**src/rtl/cmd_pkg.sv**
```systemverilog
// Shared definitions for the command link: FSM states and the 6-byte packet layout.
// The controller-side command decoder imports the same packet constants.
package cmd_pkg;

  typedef enum logic [2:0] {
    ST_IDLE,
    ST_SEND,
    ST_GAP,
    ST_WAIT,
    ST_RESP
  } state_t;

  localparam int PKT_BYTES   = 6;
  localparam int POS_ADDR    = 0;
  localparam int POS_OP      = 1;
  localparam int POS_PAYLOAD = 2;

  // Byte at position pos of the packet: addr, opcode, then payload MSB first.
  function automatic logic [7:0] pkt_byte(input logic [7:0]  addr,
                                          input logic [7:0]  opcode,
                                          input logic [31:0] payload,
                                          input logic [2:0]  pos);
    case (pos)
      3'(POS_ADDR):        return addr;
      3'(POS_OP):          return opcode;
      3'(POS_PAYLOAD):     return payload[31:24];
      3'(POS_PAYLOAD + 1): return payload[23:16];
      3'(POS_PAYLOAD + 2): return payload[15:8];
      default:             return payload[7:0];
    endcase
  endfunction

endpackage

```
**src/rtl/cmd_timer.sv**
```systemverilog
// Clearable saturating idle timer. o_expired flags the increment that would
// bring the count to TIMEOUT-1, so the owner can register its timeout pulse.
module cmd_timer #(
  parameter int TIMEOUT = 1000000
) (
  input  logic clk,
  input  logic rst,
  input  logic i_clear,
  input  logic i_inc,
  output logic o_expired
);

  localparam int TW = $clog2(TIMEOUT);
  localparam logic [TW-1:0] LAST    = TW'(TIMEOUT - 1);
  localparam logic [TW-1:0] PRE_END = TW'(TIMEOUT - 2);

  logic [TW-1:0] r_count;

  always_ff @(posedge clk) begin
    if (rst || i_clear) begin
      r_count <= '0;
    end else if (i_inc && (r_count != LAST)) begin
      r_count <= r_count + TW'(1);
    end
  end

  assign o_expired = i_inc && (r_count == PRE_END);

endmodule

```
**src/rtl/cmd_master.sv**
```systemverilog
// Host-side command initiator: sends a 6-byte command packet over the UART
// byte/busy handshake, then forwards a fixed-length response with an idle timeout.
module cmd_master
  import cmd_pkg::*;
#(
  parameter int RESP_BYTES = 15,
  parameter int TIMEOUT    = 1000000
) (
  input  logic        clk,
  input  logic        rst,
  input  logic        start,
  input  logic [7:0]  addr,
  input  logic [7:0]  opcode,
  input  logic [31:0] payload,
  output logic        ready,
  output logic [7:0]  tx_data,
  output logic        tx_send,
  input  logic        tx_busy,
  input  logic [7:0]  rx_data,
  input  logic        rx_valid,
  output logic [7:0]  resp_data,
  output logic        resp_valid,
  output logic [7:0]  resp_idx,
  output logic        done,
  output logic        timeout
);

  state_t      r_state;
  logic [2:0]  r_ptr;
  logic [7:0]  r_count;
  logic [7:0]  r_addr;
  logic [7:0]  r_op;
  logic [31:0] r_payload;
  logic        r_ready;
  logic [7:0]  r_tx_data;
  logic        r_tx_send;
  logic [7:0]  r_resp_data;
  logic        r_resp_valid;
  logic [7:0]  r_resp_idx;
  logic        r_done;
  logic        r_timeout;

  logic w_timer_clear;
  logic w_timer_inc;
  logic w_expired;

  assign w_timer_clear = (r_state != ST_RESP) || rx_valid;
  assign w_timer_inc   = (r_state == ST_RESP) && !rx_valid;

  cmd_timer #(.TIMEOUT(TIMEOUT)) u_timer (
    .clk       (clk),
    .rst       (rst),
    .i_clear   (w_timer_clear),
    .i_inc     (w_timer_inc),
    .o_expired (w_expired)
  );

  // NOTE: the command capture registers carry no reset; they are always
  // written on an accepted start before anything reads them.
  always_ff @(posedge clk) begin
    if (r_state == ST_IDLE && start) begin
      r_addr    <= addr;
      r_op      <= opcode;
      r_payload <= payload;
    end
  end

  always_ff @(posedge clk) begin
    if (rst) begin
      r_state      <= ST_IDLE;
      r_ptr        <= '0;
      r_count      <= '0;
      r_ready      <= 1'b1;
      r_tx_data    <= '0;
      r_tx_send    <= 1'b0;
      r_resp_data  <= '0;
      r_resp_valid <= 1'b0;
      r_resp_idx   <= '0;
      r_done       <= 1'b0;
      r_timeout    <= 1'b0;
    end else begin
      r_tx_send    <= 1'b0;
      r_resp_valid <= 1'b0;
      r_done       <= 1'b0;
      r_timeout    <= 1'b0;
      case (r_state)
        ST_IDLE: if (start) begin
          r_ptr   <= '0;
          r_ready <= 1'b0;
          r_state <= ST_SEND;
        end
        ST_SEND: if (!tx_busy) begin
          r_tx_data <= pkt_byte(r_addr, r_op, r_payload, r_ptr);
          r_tx_send <= 1'b1;
          r_state   <= ST_GAP;
        end
        // One dead cycle lets the transmitter raise busy before it is sampled.
        ST_GAP: r_state <= ST_WAIT;
        ST_WAIT: if (!tx_busy) begin
          if (r_ptr == 3'(PKT_BYTES - 1)) begin
            r_count <= '0;
            r_state <= ST_RESP;
          end else begin
            r_ptr   <= r_ptr + 3'd1;
            r_state <= ST_SEND;
          end
        end
        ST_RESP: begin
          if (rx_valid) begin
            r_resp_data  <= rx_data;
            r_resp_idx   <= r_count;
            r_resp_valid <= 1'b1;
            r_count      <= r_count + 8'd1;
            if (r_count == 8'(RESP_BYTES - 1)) begin
              r_done  <= 1'b1;
              r_ready <= 1'b1;
              r_state <= ST_IDLE;
            end
          end else if (w_expired) begin
            r_timeout <= 1'b1;
            r_ready   <= 1'b1;
            r_state   <= ST_IDLE;
          end
        end
        default: begin
          r_ready <= 1'b1;
          r_state <= ST_IDLE;
        end
      endcase
    end
  end

  assign ready      = r_ready;
  assign tx_data    = r_tx_data;
  assign tx_send    = r_tx_send;
  assign resp_data  = r_resp_data;
  assign resp_valid = r_resp_valid;
  assign resp_idx   = r_resp_idx;
  assign done       = r_done;
  assign timeout    = r_timeout;

endmodule

```
**config.mk**
```make
export PLATFORM = asap7
export DESIGN_NAME = cmd_master
export DESIGN_NICKNAME = d
export VERILOG_FILES = /design/src/rtl/cmd_pkg.sv /design/src/rtl/cmd_timer.sv /design/src/rtl/cmd_master.sv
export SDC_FILE = /design/constraint.sdc
export NUM_CORES = 1
export LEC_CHECK = 0
export ABC_AREA = 1
export BUFFER_PORTS_ARGS = -buffer_cell BUFx2_ASAP7_75t_R
export CORE_UTILIZATION = 45
export CORNER = WC
export CTS_BUF_LIST = BUFx16f_ASAP7_75t_R
export CTS_CLUSTER_SIZE = 14
export DETAILED_ROUTE_END_ITERATION = 8
export GPL_ROUTABILITY_DRIVEN = 0
export PLACE_DENSITY_LB_ADDON = 0.05
export SLEW_MARGIN = 5
export SYNTH_ARGS = -nofsm -noshare
export SYNTH_HDL_FRONTEND = slang
export SYNTH_SLANG_ARGS = --single-unit
```
**constraint.sdc**
```tcl
# times in ps, capacitances in fF
create_clock -name clk -period 660 [get_ports clk]
set_input_delay 66 -clock clk [delete_from_list [all_inputs] [get_ports clk]]
set_output_delay 66 -clock clk [all_outputs]
set_load 3 [all_outputs]
```
* Word-level counts from Yosys, hierarchy flattened
Index checks and enable logic that the tools add are counted.
Widths: inputs -> output; s select.
** Storage, ports and cells
- Logic and storage cells :: 92
- Bits of input ports :: 61
- Register bits after elaboration :: 111
** Cells by class
- Equal/unequal tests :: 21
- Bitwise operators :: 5
- Add/sub/neg operators :: 3
- Muxes and demuxes :: 26
- Reductions and logical operators :: 22
** Operator list (number)
- $pmux 8 s5 :: 1
- $mux 3 :: 10
- $mux 8 :: 3
- $add 20x1->20 const B :: 1
- $eq 20x20->1 const B :: 1
- $ne 20x20->1 const B :: 1
- $pmux 8 s2 :: 1
- $pmux 3 s5 :: 1
- $eq 3x2->1 const B :: 4
- $ne 2x2->1 const B :: 6
- $reduce_and 4->1 :: 3
- $eq 3x3->1 const B :: 3
- $reduce_or 3->1 :: 3
- $add 8x1->8 const B :: 1
- $eq 8x4->1 const B :: 1
- $mux 1 :: 8
- $eq 3x1->1 const B :: 2
- $logic_not 3->1 :: 2
- $ne 3x2->1 const B :: 2
- $pmux 3 s2 :: 1
- $not 1->1 :: 5
- $reduce_and 5->1 :: 1
- $logic_and 1x1->1 :: 4
- $reduce_and 2->1 :: 2
- other kinds (7) :: 10

* Logic depth before layout (Yosys ltp)
Gate-level depths: netlist of run 1.
- Word-level depth :: 6
- Mapped depth :: 10

* Modules after synthesis
From an unflattened synthesis of run 1, not the netlist that was laid out.
** Unflattened totals
- Cell total of the unflattened synthesis :: 700
- Area, all modules :: 87.742 µm²
** By module, submodules not included
- cmd_master :: cells each 497, area each 62.767 µm², times used 1
- cmd_timer :: cells each 203, area each 24.976 µm², times used 1

* Worst setup path after synthesis of run 1
No wires, ideal clock.
- Kind :: register to register
- Start point :: reg r_state[1]
- End point :: reg r_count[0]
- Path slack :: 248.4 ps
- Cell stages (with the launch flop) :: 8
- Clock period less this slack :: 411.6 ps
- Setup time :: 29.4 ps
- Arrival :: 382.2 ps
- Path buffers :: 0
- Required time :: 630.6 ps
- Cell sequence :: DFFHQNx1 NAND2x2 NOR2x2 AND2x4 OAI21x1 INVx4 OA21x2 NOR2x2
** On the way
- Longest elaborated chain between the ends :: 3
- Elaborated cells on any way between the ends :: 8
** Ends and longest elaborated chain
- start, declared :: line cmd_master.sv:28 : state_t r_state;
- start signal, assigned :: line cmd_master.sv:70 : r_state <= ST_IDLE;
- start signal, assigned :: line cmd_master.sv:90 : r_state <= ST_SEND;
- start signal, assigned :: line cmd_master.sv:95 : r_state <= ST_GAP;
- $eq 3x2->1 or $eq 3x3->1 (tied branches) :: line cmd_master.sv:86 : case (r_state)
- $ne 2x2->1 (no source line) or $reduce_bool 2->1 (tied branches)
- $reduce_and 4->1 (no source line)
- end signal, assigned :: line cmd_master.sv:113 : r_count <= r_count + 8'd1;
- end, declared :: line cmd_master.sv:30 : logic [7:0] r_count;
Several ways; a longest one is shown, not always the timed one.
A chain may end at the register's enable or synchronous reset.

* Worst setup path in the final report of run 1
- Start point :: reg r_state[1]
- End point :: reg u_timer.r_count[3]
** On the way
- Longest elaborated chain between the ends :: 3
- Elaborated cells on any way between the ends :: 6
** Ends and longest elaborated chain
- $eq 3x3->1 or $ne 3x3->1 (tied branches) :: line cmd_master.sv:48, cmd_master.sv:47
- $logic_and 1x1->1 or $logic_or 1x1->1 (tied branches) :: line cmd_master.sv:48, cmd_master.sv:47
- $logic_and 1x1->1 or $logic_or 1x1->1 (tied branches) :: line cmd_timer.sv:22, cmd_timer.sv:20
- end signal, assigned :: line cmd_timer.sv:23 : r_count <= r_count + TW'(1);
- end, declared :: line cmd_timer.sv:17 : logic [TW-1:0] r_count;
Several ways; a longest one is shown, not always the timed one.

==> run_results.csv, run 1 <==
group,metric,value,unit
clocking,cts_buffers,9,
clocking,cts_tree,"built",
synth,syn_area,79.6,um2
clocking,clock-sinks,111,
critical_path,crit_path_max_incr_delay,120,ps
floorplan,initial_core_util,46.4,%
sta,setup_viol,0,
floorplan,dieArea,234,um2
power,power.density,6290,nW/um2
clocking,cts_resized,0,
critical_path,crit_chain,"NAND2x2, NOR2x2, AND3x1, INVx1, AO21x1, NOR2x1",
clocking,cts_root_buffer,"BUFx16f",
grt,grt_pass1_wl,2420,um
finish,area_growth,14.4,%
sta,skew,6.46,ps
power,p_total,574,uW
finish,stdcell_area,91.1,um2
critical_path,crit_arrival,560,ps
place,post-place-cells,784,
synth,ys_seq_area_share,40.6,%
critical_path,cp-start-kind,"flip-flop",
route,wl_per_cell,1.83,um
route,vias,5268,
grt,first_global_vias,5229,
floorplan,die_h,15.3,um
floorplan,row_count,48,
sta,fmax,1940,MHz
critical_path,cp_slowest_cell,"INVx1",
route,m4_wirelength,93,um
clocking,cts_hold_buffers,0,
finish,multi_input_area,41.4,um2
sta,slew_headroom,31.1,%
route,wl_m2,581,um
sta,grt_setup_unrepaired,"false",
critical_path,path_buf_inv,1,
critical_path,worst-setup-path-type,"reg2reg",
sta,drv_slew,0,
worst_hold_path,hp-class,"in2reg",
finish,final_util,53.2,%
clocking,clk_pin_slew,20,ps
finish,fillCellCount,953,
sta,period_share,78.0,%
finish,layout-drive-gt1-share,36.8,%
place,hpwl,1110,um
critical_path,crit_path_end_kind,"flip-flop",
finish,final_nets,760,
critical_path,required,705,ps
floorplan,fp.dieW,15.3,um
grt,grt_max_degree,38,
place,port-buffer-count,89,
clocking,insertion_delay,69,ps
route,firstDrtPassIters,4,
sta,fin_tns_setup,0,ps
route,drtIter0Drc,109,
grt,grt.overflow.total,0,
place,dpl_cell_area,87.3,um2
synth,synth_cells,621,
power,ir_worst_vdd,2.35,mV
sta,fin_crit,515,ps
route,drc_errors,0,
route,vias_per_cell,6.59,
sta,finalHoldViolations,0,
sta,tightest_slew,221,ps
floorplan,ios,90,
finish,fin_cells,800,
route,postRouteAntennaNets,0,
synth,syn-num-nets,682,
critical_path,cp_max_fo,11,
outcome,status,"finished clean",
synth,yosys_warnings,1,
grt,grt_usage,8.02,%
critical_path,critPathTopFamily,"simple AND/OR/NAND/NOR gates",
synth,avgSynthCellArea,0.128,um2
power,power_leakage,1110,nW
floorplan,core,171,um2
finish,seq_area,32.4,um2
clocking,cts_setup_buffers,0,
synth,ys_seq_elements,111,
route,wl_m3,716,um
synth,ys_types,35,
run,cap_violations,0,
clocking,htree_levels,3,
clocking,clock_path_buffers,2,
finish,diodes,0,
route,routed_wl,1460,um
-- where the power goes --
| group | total [mW] | internal [mW] | switching, mW |
|---|---|---|---|
| Clock | 0.144 | 0.0840 | 0.0601 |
| Combinational | 0.167 | 0.0902 | 0.0763 |
| Sequential | 0.262 | 0.232 | 0.0303 |
-- synth_stat cells --
cell / count / area, um2
AND4x1: 9 / 0.919
AOI21x1: 25 / 2.92
OR3x1: 8 / 0.700
AOI211x1: 6 / 1.05
OA211x2: 1 / 0.117
NOR2x2: 7 / 1.02
NAND3x1: 7 / 1.12
OA21x2: 91 / 9.29
AND3x2: 7 / 0.714
INVx2: 1 / 0.0583
AND2x2: 18 / 1.57
BUFx6f: 1 / 0.146
INVx3: 1 / 0.0729
NAND3x2: 1 / 0.292
OAI21x1: 16 / 1.87
NOR2x1: 34 / 2.97
OAI22x1: 1 / 0.146
INVx1: 78 / 3.41
INVx5: 1 / 0.102
OA22x2: 7 / 1.02
OA221x2: 2 / 0.467
BUFx2: 24 / 1.75
NAND2x1: 85 / 7.44
INVx4: 1 / 0.0875
AND2x4: 3 / 0.437
OR4x1: 16 / 1.63
DFFHQNx1: 111 / 32.4
AND3x1: 17 / 1.49
XOR2x2: 2 / 0.321
AND4x2: 1 / 0.117
NOR3x1: 5 / 0.802
NAND2x2: 4 / 0.583
BUFx3: 3 / 0.262
AO21x2: 1 / 0.102
AO21x1: 26 / 2.27
-- area by class of cell --
| cell class | instances | share of cell area [%] |
|---|---|---|
| tap | 96 | 3.07 |
| timing repair buffer | 95 | 7.69 |
| clock inverter | 6 | 0.704 |
| multi-input combinational | 400 | 45.4 |
| sequential | 111 | 35.5 |
| clock buffer | 10 | 3.52 |
| inverter | 82 | 4.10 |
-- sequential cells by signal, summed over array words and instances, names as in the netlist, 8 cells and up --
signal	flops
r_addr	8
resp_idx	8
r_count	8
resp_data	8
tx_data	8
u_timer.r_count	20
r_op	8
r_payload	32
-- cell families (layout without fill, tap and decap cells) --
kind of cell	Yosys count	after routing	share of synthesized area, %
XOR/XNOR	2	2	0.403
AO/OA/AOI/OAI	176	176	24.2
buffers and inverters	110	193	7.40
AND/OR/NAND/NOR	222	222	27.4
flip-flops	111	111	40.6
-- metal layers --
| metal | global-route usage [%] | share of wire (%) |
|---|---|---|
| M7 | 0 | 0 |
| M4 | 2.38 | 6.4 |
| M6 | 0 | 0 |
| M2 | 17.3 | 40 |
| M5 | 3.26 | 4.8 |
| M3 | 16.2 | 49 |
-- cell usage in the layout (no fill, tap or decap), types with 16 or more instances in the layout --
cell and n:
NAND2x1 85, NOR2x1 34, BUFx2 93, DFFHQNx1 111
AOI21x1 25, AND2x2 18, OR4x1 16, OA21x2 91
AO21x1 26, OAI21x1 16, INVx1 79, AND3x1 17
-- stage by stage --
stage	worst slack, ps	hold slack (ps)
3_5_place_dp	141	80.8
6_report	145	33.4
4_1_cts	142	31.6
5_1_grt	116	28.8
2_1_floorplan	248	72.3
3_3_place_gp	146	78.1
-- worst paths after layout --
path / start / to / slack, ps / cells after the start
worst min-delay path: payload[17] / r_payload[17]$_DFFE_PP_ / 33 / 2
worst max register to register: r_state[1]$_SDFFE_PP0P_ / u_timer.r_count[3]$_SDFFE_PP0P_ / 145 / 6
worst max-delay path: r_state[1]$_SDFFE_PP0P_ / u_timer.r_count[3]$_SDFFE_PP0P_ / 145 / 6
worst min register to register: resp_idx[5]$_SDFFE_PP0P_ / resp_idx[5]$_SDFFE_PP0P_ / 79 / 1
(Power assumes the default switching activity.)
==> run 2: changes to the inputs <==
- ABC_AREA: 1 -> 0
- clock period: 660 -> 430 ps (I/O delays scaled with it)
==> run_results.csv, run 2 <==
group,metric,value,unit
finish,layout_common_cells,"BUFx2 (125), DFFHQNx1 (111), AO21x1 (75), INVx1 (64), NOR2x1 (60)",
sta,slew_headroom,46.2,%
critical_path,crit_chain,"OR4x1, OR5x1, AO31x2, BUFx3, OR5x1, OAI21x1",
run,cap_violations,0,
floorplan,die_h,15.2,um
power,p_comb_share,22.4,%
place,dpl_cell_area,86.2,um2
synth,synth_xor_area_share,0.412,%
finish,largestRegisters,"r_payload: 32 flops, u_timer.r_count: 20 flops",
route,drtIter0Drc,119,
sta,drv_slew,0,
grt,grt_usage,8.32,%
synth,syn-num-nets,673,
clocking,cts_buffers,9,
floorplan,core,170,um2
grt,grt_pass1_wl,2460,um
finish,stdcell_area,91.0,um2
sta,finalHoldViolations,0,
critical_path,crit_path_end_kind,"flip-flop",
power,p_total,778,uW
place,port-buffer-count,89,
power,switching_power,214,uW
finish,largest_reg_flops,32,
power,ir_worst_vdd,3.16,mV
finish,top_register,"r_payload",
finish,final_common_cell,"BUFx2",
critical_path,crit_arrival,466,ps
synth,synth_comb_area_leader,"simple AND/OR/NAND/NOR gates",
synth,synth-simple-area-share,25.0,%
finish,diodes,0,
place,hpwl,1170,um
route,drc_errors,0,
clocking,insertion_delay,69,ps
synth,synth_cells,612,
route,vias_per_cell,6.76,
clocking,clk_pin_slew,20,ps
synth,synth_compound_area_share,23.4,%
synth,synth_top_cell_area_share,41.6,%
finish,final_util,53.5,%
power,power.density,8540,nW/um2
power,p_clk_share,30.3,%
clocking,cts_tree,"built",
critical_path,cp_max_fo,5,
synth,yosys.area_share.adder,0,%
synth,netlist_top_cells_area,"DFFHQNx1 (42%), AO21x1 (8.4%), NOR2x1 (6.7%)",
clocking,clock-sinks,111,
clocking,htree_levels,3,
floorplan,row_count,48,
floorplan,fp.dieW,15.2,um
synth,ys_seq_area_share,41.6,%
synth,syn_area,77.9,um2
sta,setup_viol,0,
outcome,status,"finished clean",
floorplan,ios,90,
power,p_seq_share,47.3,%
finish,layout-drive-gt1-share,33.9,%
route,firstDrtPassIters,4,
critical_path,cp-start-kind,"flip-flop",
power,p_sw_share,27.6,%
worst_hold_path,hp-class,"in2reg",
synth,ys_seq_elements,111,
finish,area_growth,16.9,%
clocking,cts_root_buffer,"BUFx16f",
route,vias,5398,
synth,avgSynthCellArea,0.127,um2
route,routed_wl,1530,um
critical_path,worst-setup-path-type,"reg2reg",
finish,final_nets,758,
sta,skew,5.23,ps
sta,tightest_slew,172,ps
sta,fin_crit,422,ps
power,power_leakage,1130,nW
grt,grt_max_degree,36,
floorplan,dieArea,230,um2
floorplan,initial_core_util,45.8,%
sta,period_share,98.1,%
synth,synth_ff_type,"DFFHQNx1",
grt,grt.overflow.total,0,
clocking,cts_hold_buffers,0,
synth,yosys_warnings,1,
synth,ys_types,34,
route,wl_per_cell,1.91,um
critical_path,crit_path_max_incr_delay,81,ps
synth,synthTopCellsByCount,"DFFHQNx1 (111), AO21x1 (75), INVx1 (64), NOR2x1 (60), BUFx2 (58)",
critical_path,required,474,ps
critical_path,cp_common_cell,"OR5x1",
synth,synth-async-reset-ratio,0,%
route,postRouteAntennaNets,0,
critical_path,cp_slowest_cell,"DFFHQNx1",
synth,yosysMostFrequentCell,"DFFHQNx1",
clocking,clock_path_buffers,2,
synth,yosys.area.top_type,"DFFHQNx1",
grt,first_global_vias,5211,
sta,fmax,2370,MHz
power,p_int,562,uW
run 2: cell types whose count changed in the layout (fill, tap and decap cells not counted), sizes merged, moves of 19 or more:
cell | before | now
BUF | 105 | 146
NOR2 | 41 | 60
AO21 | 27 | 75
OR3 | 8 | 30
NAND2 | 89 | 31
INV | 87 | 66
OA211 | 1 | 31
OA21 | 91 | 7
run 2: path summary, 6_finish.rpt:
kind | slack [ps] | cells past startpoint | endpoint | from
worst min-delay path | 6 | 2 | r_op[6]$_DFFE_PP_ | opcode[6]
worst min register to register | 88 | 1 | tx_data[7]$_SDFFE_PP0P_ | tx_data[7]$_SDFFE_PP0P_
worst max register to register | 8 | 6 | u_timer.r_count[19]$_SDFFE_PP0P_ | u_timer.r_count[3]$_SDFFE_PP0P_
worst max-delay path | 8 | 6 | u_timer.r_count[19]$_SDFFE_PP0P_ | u_timer.r_count[3]$_SDFFE_PP0P_
run 2: what timing repair did:
action,CTS,global route
gates resized for setup,0,1
endpoints found under the setup margin,0,8
setup buffers,0,1
run 2: per-layer routing:
layer	wire length, um	global-route usage, %
M2	614	18.0
M3	751	16.9
M4	106	3.19
M5	52	2.41
M6	0	0
M7	0	0
run 2: critical path: cells and delay by family, from the launching register on:
family,cells,cell delay [ps]
and+or+nand+nor,3,217
DFF,1,81
AOI/OAI and AO/OA,2,59
buffers and inverters,1,40
run 2: kinds of logic after synthesis:
group | after synthesis
compound gates | 164
xor+xnor | 2
buf+inv | 126
flops | 111
simple gates | 209
run 2: area by class of cell:
| class | count | area [um2] |
|---|---|---|
| Clock buffer | 10 | 3.21 |
| Clock inverter | 6 | 1.50 |
| Fill cell | 946 | 79.0 |
| Inverter | 64 | 2.80 |
| Multi-Input combinational cell | 375 | 38.0 |
| Sequential cell | 111 | 32.4 |
| Tap cell | 96 | 2.80 |
| Timing Repair Buffer | 136 | 10.3 |
run 2: metrics by stage:
step | hold slack (ps) | cells | setup slack, ps | TNS (ps)
after detailed placement | 81.6 | 781 | 6.55 | 0
after CTS | 2.94 | 797 | 6.92 | 0
after global routing | 1.35 | 798 | -0.469 | -0.469
final | 5.86 | 798 | 8.04 | 0
after floorplan | 55.7 | 612 | -19.5 | -49.3
after global placement | 81.3 | 781 | 9.95 | 0
run 2: power groups by stage:
stage                     sequential [mW]  clock, mW  combinational, mW
final                               0.368      0.235              0.174
after global routing                0.372      0.246              0.184
after CTS                           0.369      0.239              0.175
after detailed placement            0.377          0              0.174
after global placement              0.377          0              0.173
after floorplan                     0.369          0              0.149
==> run 3: changes to the inputs <==
- ABC_AREA: 0 -> 1
==> run_results.csv, run 3 (synthesis results as in run 1) <==
group,metric,value,unit
power,switching_power,259,uW
route,drc_errors,0,
power,power.density,9440,nW/um2
finish,area_growth,18.1,%
clocking,cts_root_buffer,"BUFx16f",
floorplan,row_count,48,
finish,diodes,0,
critical_path,crit_path_max_incr_delay,113,ps
power,p_seq_share,45.0,%
floorplan,initial_core_util,46.4,%
place,port-buffer-count,89,
worst_hold_path,timing.hold.worst.start,"payload[13]",
critical_path,crit_path_end_kind,"flip-flop",
power,p_clk_share,25.1,%
sta,period_share,96.1,%
critical_path,cp_slowest_cell,"DFFHQNx1",
grt,grt_usage,8.16,%
clocking,clk_pin_slew,21,ps
route,vias_per_cell,6.49,
clocking,clock-sinks,111,
sta,skew,6.29,ps
critical_path,reg2reg_slack,17,ps
worst_hold_path,min_to,"r_payload[13]$_DFFE_PP_",
critical_path,cp-start-kind,"flip-flop",
sta,tightest_slew,125,ps
grt,grt.overflow.total,0,
route,vias,5427,
finish,top_register,"r_payload",
place,dpl_cell_area,89.9,um2
power,power_leakage,1190,nW
critical_path,reg2reg_depth,5,
finish,largest_reg_flops,32,
critical_path,crit_chain,"INVx1, NOR2x1, NAND2x1, BUFx6f, OA21x2",
sta,grt_setup_unrepaired,"false",
route,wl_per_cell,1.81,um
clocking,clock_path_buffers,2,
grt,first_global_vias,5284,
route,postRouteAntennaNets,0,
floorplan,fp.dieW,15.3,um
power,p_sw_share,29.2,%
critical_path,r2r-end,"r_payload[6]$_DFFE_PP_",
finish,layout_common_cells,"BUFx2 (121), DFFHQNx1 (111), OA21x2 (91), NAND2x1 (85), INVx1 (78)",
finish,final_common_cell,"BUFx2",
critical_path,reg2reg_from,"r_state[2]$_SDFFE_PP0P_",
worst_hold_path,hp-class,"in2reg",
grt,grt_max_degree,48,
critical_path,cp_max_fo,47,
sta,slew_headroom,60.8,%
sta,fmax,2420,MHz
sta,setup_viol,0,
route,firstDrtPassIters,3,
clocking,cts_tree,"built",
finish,stdcell_area,94.0,um2
place,hpwl,1170,um
finish,layout-drive-gt1-share,40.0,%
grt,grt_pass1_wl,2440,um
finish,largestRegisters,"r_payload: 32 flops, u_timer.r_count: 20 flops",
finish,final_nets,796,
sta,drv_slew,0,
floorplan,ios,90,
clocking,htree_levels,3,
floorplan,dieArea,234,um2
finish,final_util,54.8,%
sta,fin_tns_setup,0,ps
clocking,insertion_delay,69,ps
route,drtIter0Drc,76,
critical_path,worst-setup-path-type,"reg2reg",
sta,finalHoldViolations,0,
sta,fin_crit,413,ps
outcome,status,"finished clean",
power,ir_worst_vdd,3.21,mV
floorplan,die_h,15.3,um
power,p_comb_share,29.9,%
critical_path,crit_arrival,460,ps
route,routed_wl,1510,um
worst_hold_path,min_path_cells,2,
floorplan,core,171,um2
critical_path,required,477,ps
clocking,cts_buffers,9,
power,p_int,628,uW
run,cap_violations,0,
## run 3: cell types whose count changed in the layout (fill, tap and decap cells not counted), moves of 10 or more
| cell | change |
|---|---|
| INVx1 | +14 |
| NAND2x1 | +54 |
| NOR2x1 | -26 |
| OR3x1 | -22 |
| OR5x1 | -10 |
| AO21x1 | -49 |
| AOI21x1 | +13 |
| OA211x2 | -30 |
| OA21x2 | +84 |
| OR2x2 | -17 |
## run 3: worst max-delay path: cells and delay by family (launching register included)
kind,cells,cell delay (ps)
AOI/OAI and AO/OA,1,55
and+or+nand+nor,2,87
DFF,1,113
buffers and inverters,2,116
## run 3: how the worst max path moves through the flow
stage / from / to / slack (ps) / cells past startpoint
floorplan: r_state[1]$_SDFFE_PP0P_ / r_count[0]$_SDFFE_PP0P_ / 18 / 7
global placement: r_state[1]$_SDFFE_PP0P_ / u_timer.r_count[12]$_SDFFE_PP0P_ / 13 / 8
detailed placement: r_state[1]$_SDFFE_PP0P_ / u_timer.r_count[12]$_SDFFE_PP0P_ / 6 / 8
CTS: r_state[1]$_SDFFE_PP0P_ / u_timer.r_count[12]$_SDFFE_PP0P_ / 7 / 8
global route: r_state[0]$_SDFFE_PP0P_ / r_count[3]$_SDFFE_PP0P_ / 3 / 8
finish: r_state[2]$_SDFFE_PP0P_ / r_payload[6]$_DFFE_PP_ / 17 / 5
## run 3: layout make-up
type | instances | area [um2]
multi-input cells | 400 | 41.4
well taps | 96 | 2.80
repair buffers | 131 | 9.84
fillers | 914 | 77.4
flip-flops and latches | 111 | 32.4
inverters | 82 | 3.73
clock inverters | 6 | 0.700
clock buffers | 10 | 3.21
## run 3: stage by stage
stage,hold WS [ps],setup slack [ps],total power [mW],instances
after detailed placement,78.7,5.59,0.673,817
after global routing,6.48,3.47,0.916,836
after CTS,9.24,7.28,0.894,833
final,10.1,16.8,0.888,836
after global placement,78.1,12.8,0.671,817
after floorplan,49.3,18.4,0.631,621
## run 3: repair_timing
action                     in CTS  in global routing
gates resized for setup         0                  1
hold buffers                    0                  0
setup buffers                   0                  3
setup endpoints to repair       0                 12
## run 3: per-layer routing
| layer | vias to the layer above | global-route usage, % | wire length (um) |
|---|---|---|---|
| M1 | 2275 | - | - |
| M3 | 201 | 16.7 | 752 |
| M7 | - | 0 | 0 |
| M6 | 0 | 0 | 0 |
| M4 | 66 | 3.28 | 103 |
| M5 | 0 | 2.42 | 61 |
| M2 | 2885 | 17.3 | 593 |
## run 3: power groups by stage
stage | registers, mW | clock network [mW] | logic [mW]
after detailed placement | 0.408 | 0 | 0.265
after global routing | 0.403 | 0.234 | 0.279
after floorplan | 0.400 | 0 | 0.231
after global placement | 0.407 | 0 | 0.263
final | 0.400 | 0.223 | 0.265
after CTS | 0.401 | 0.227 | 0.266
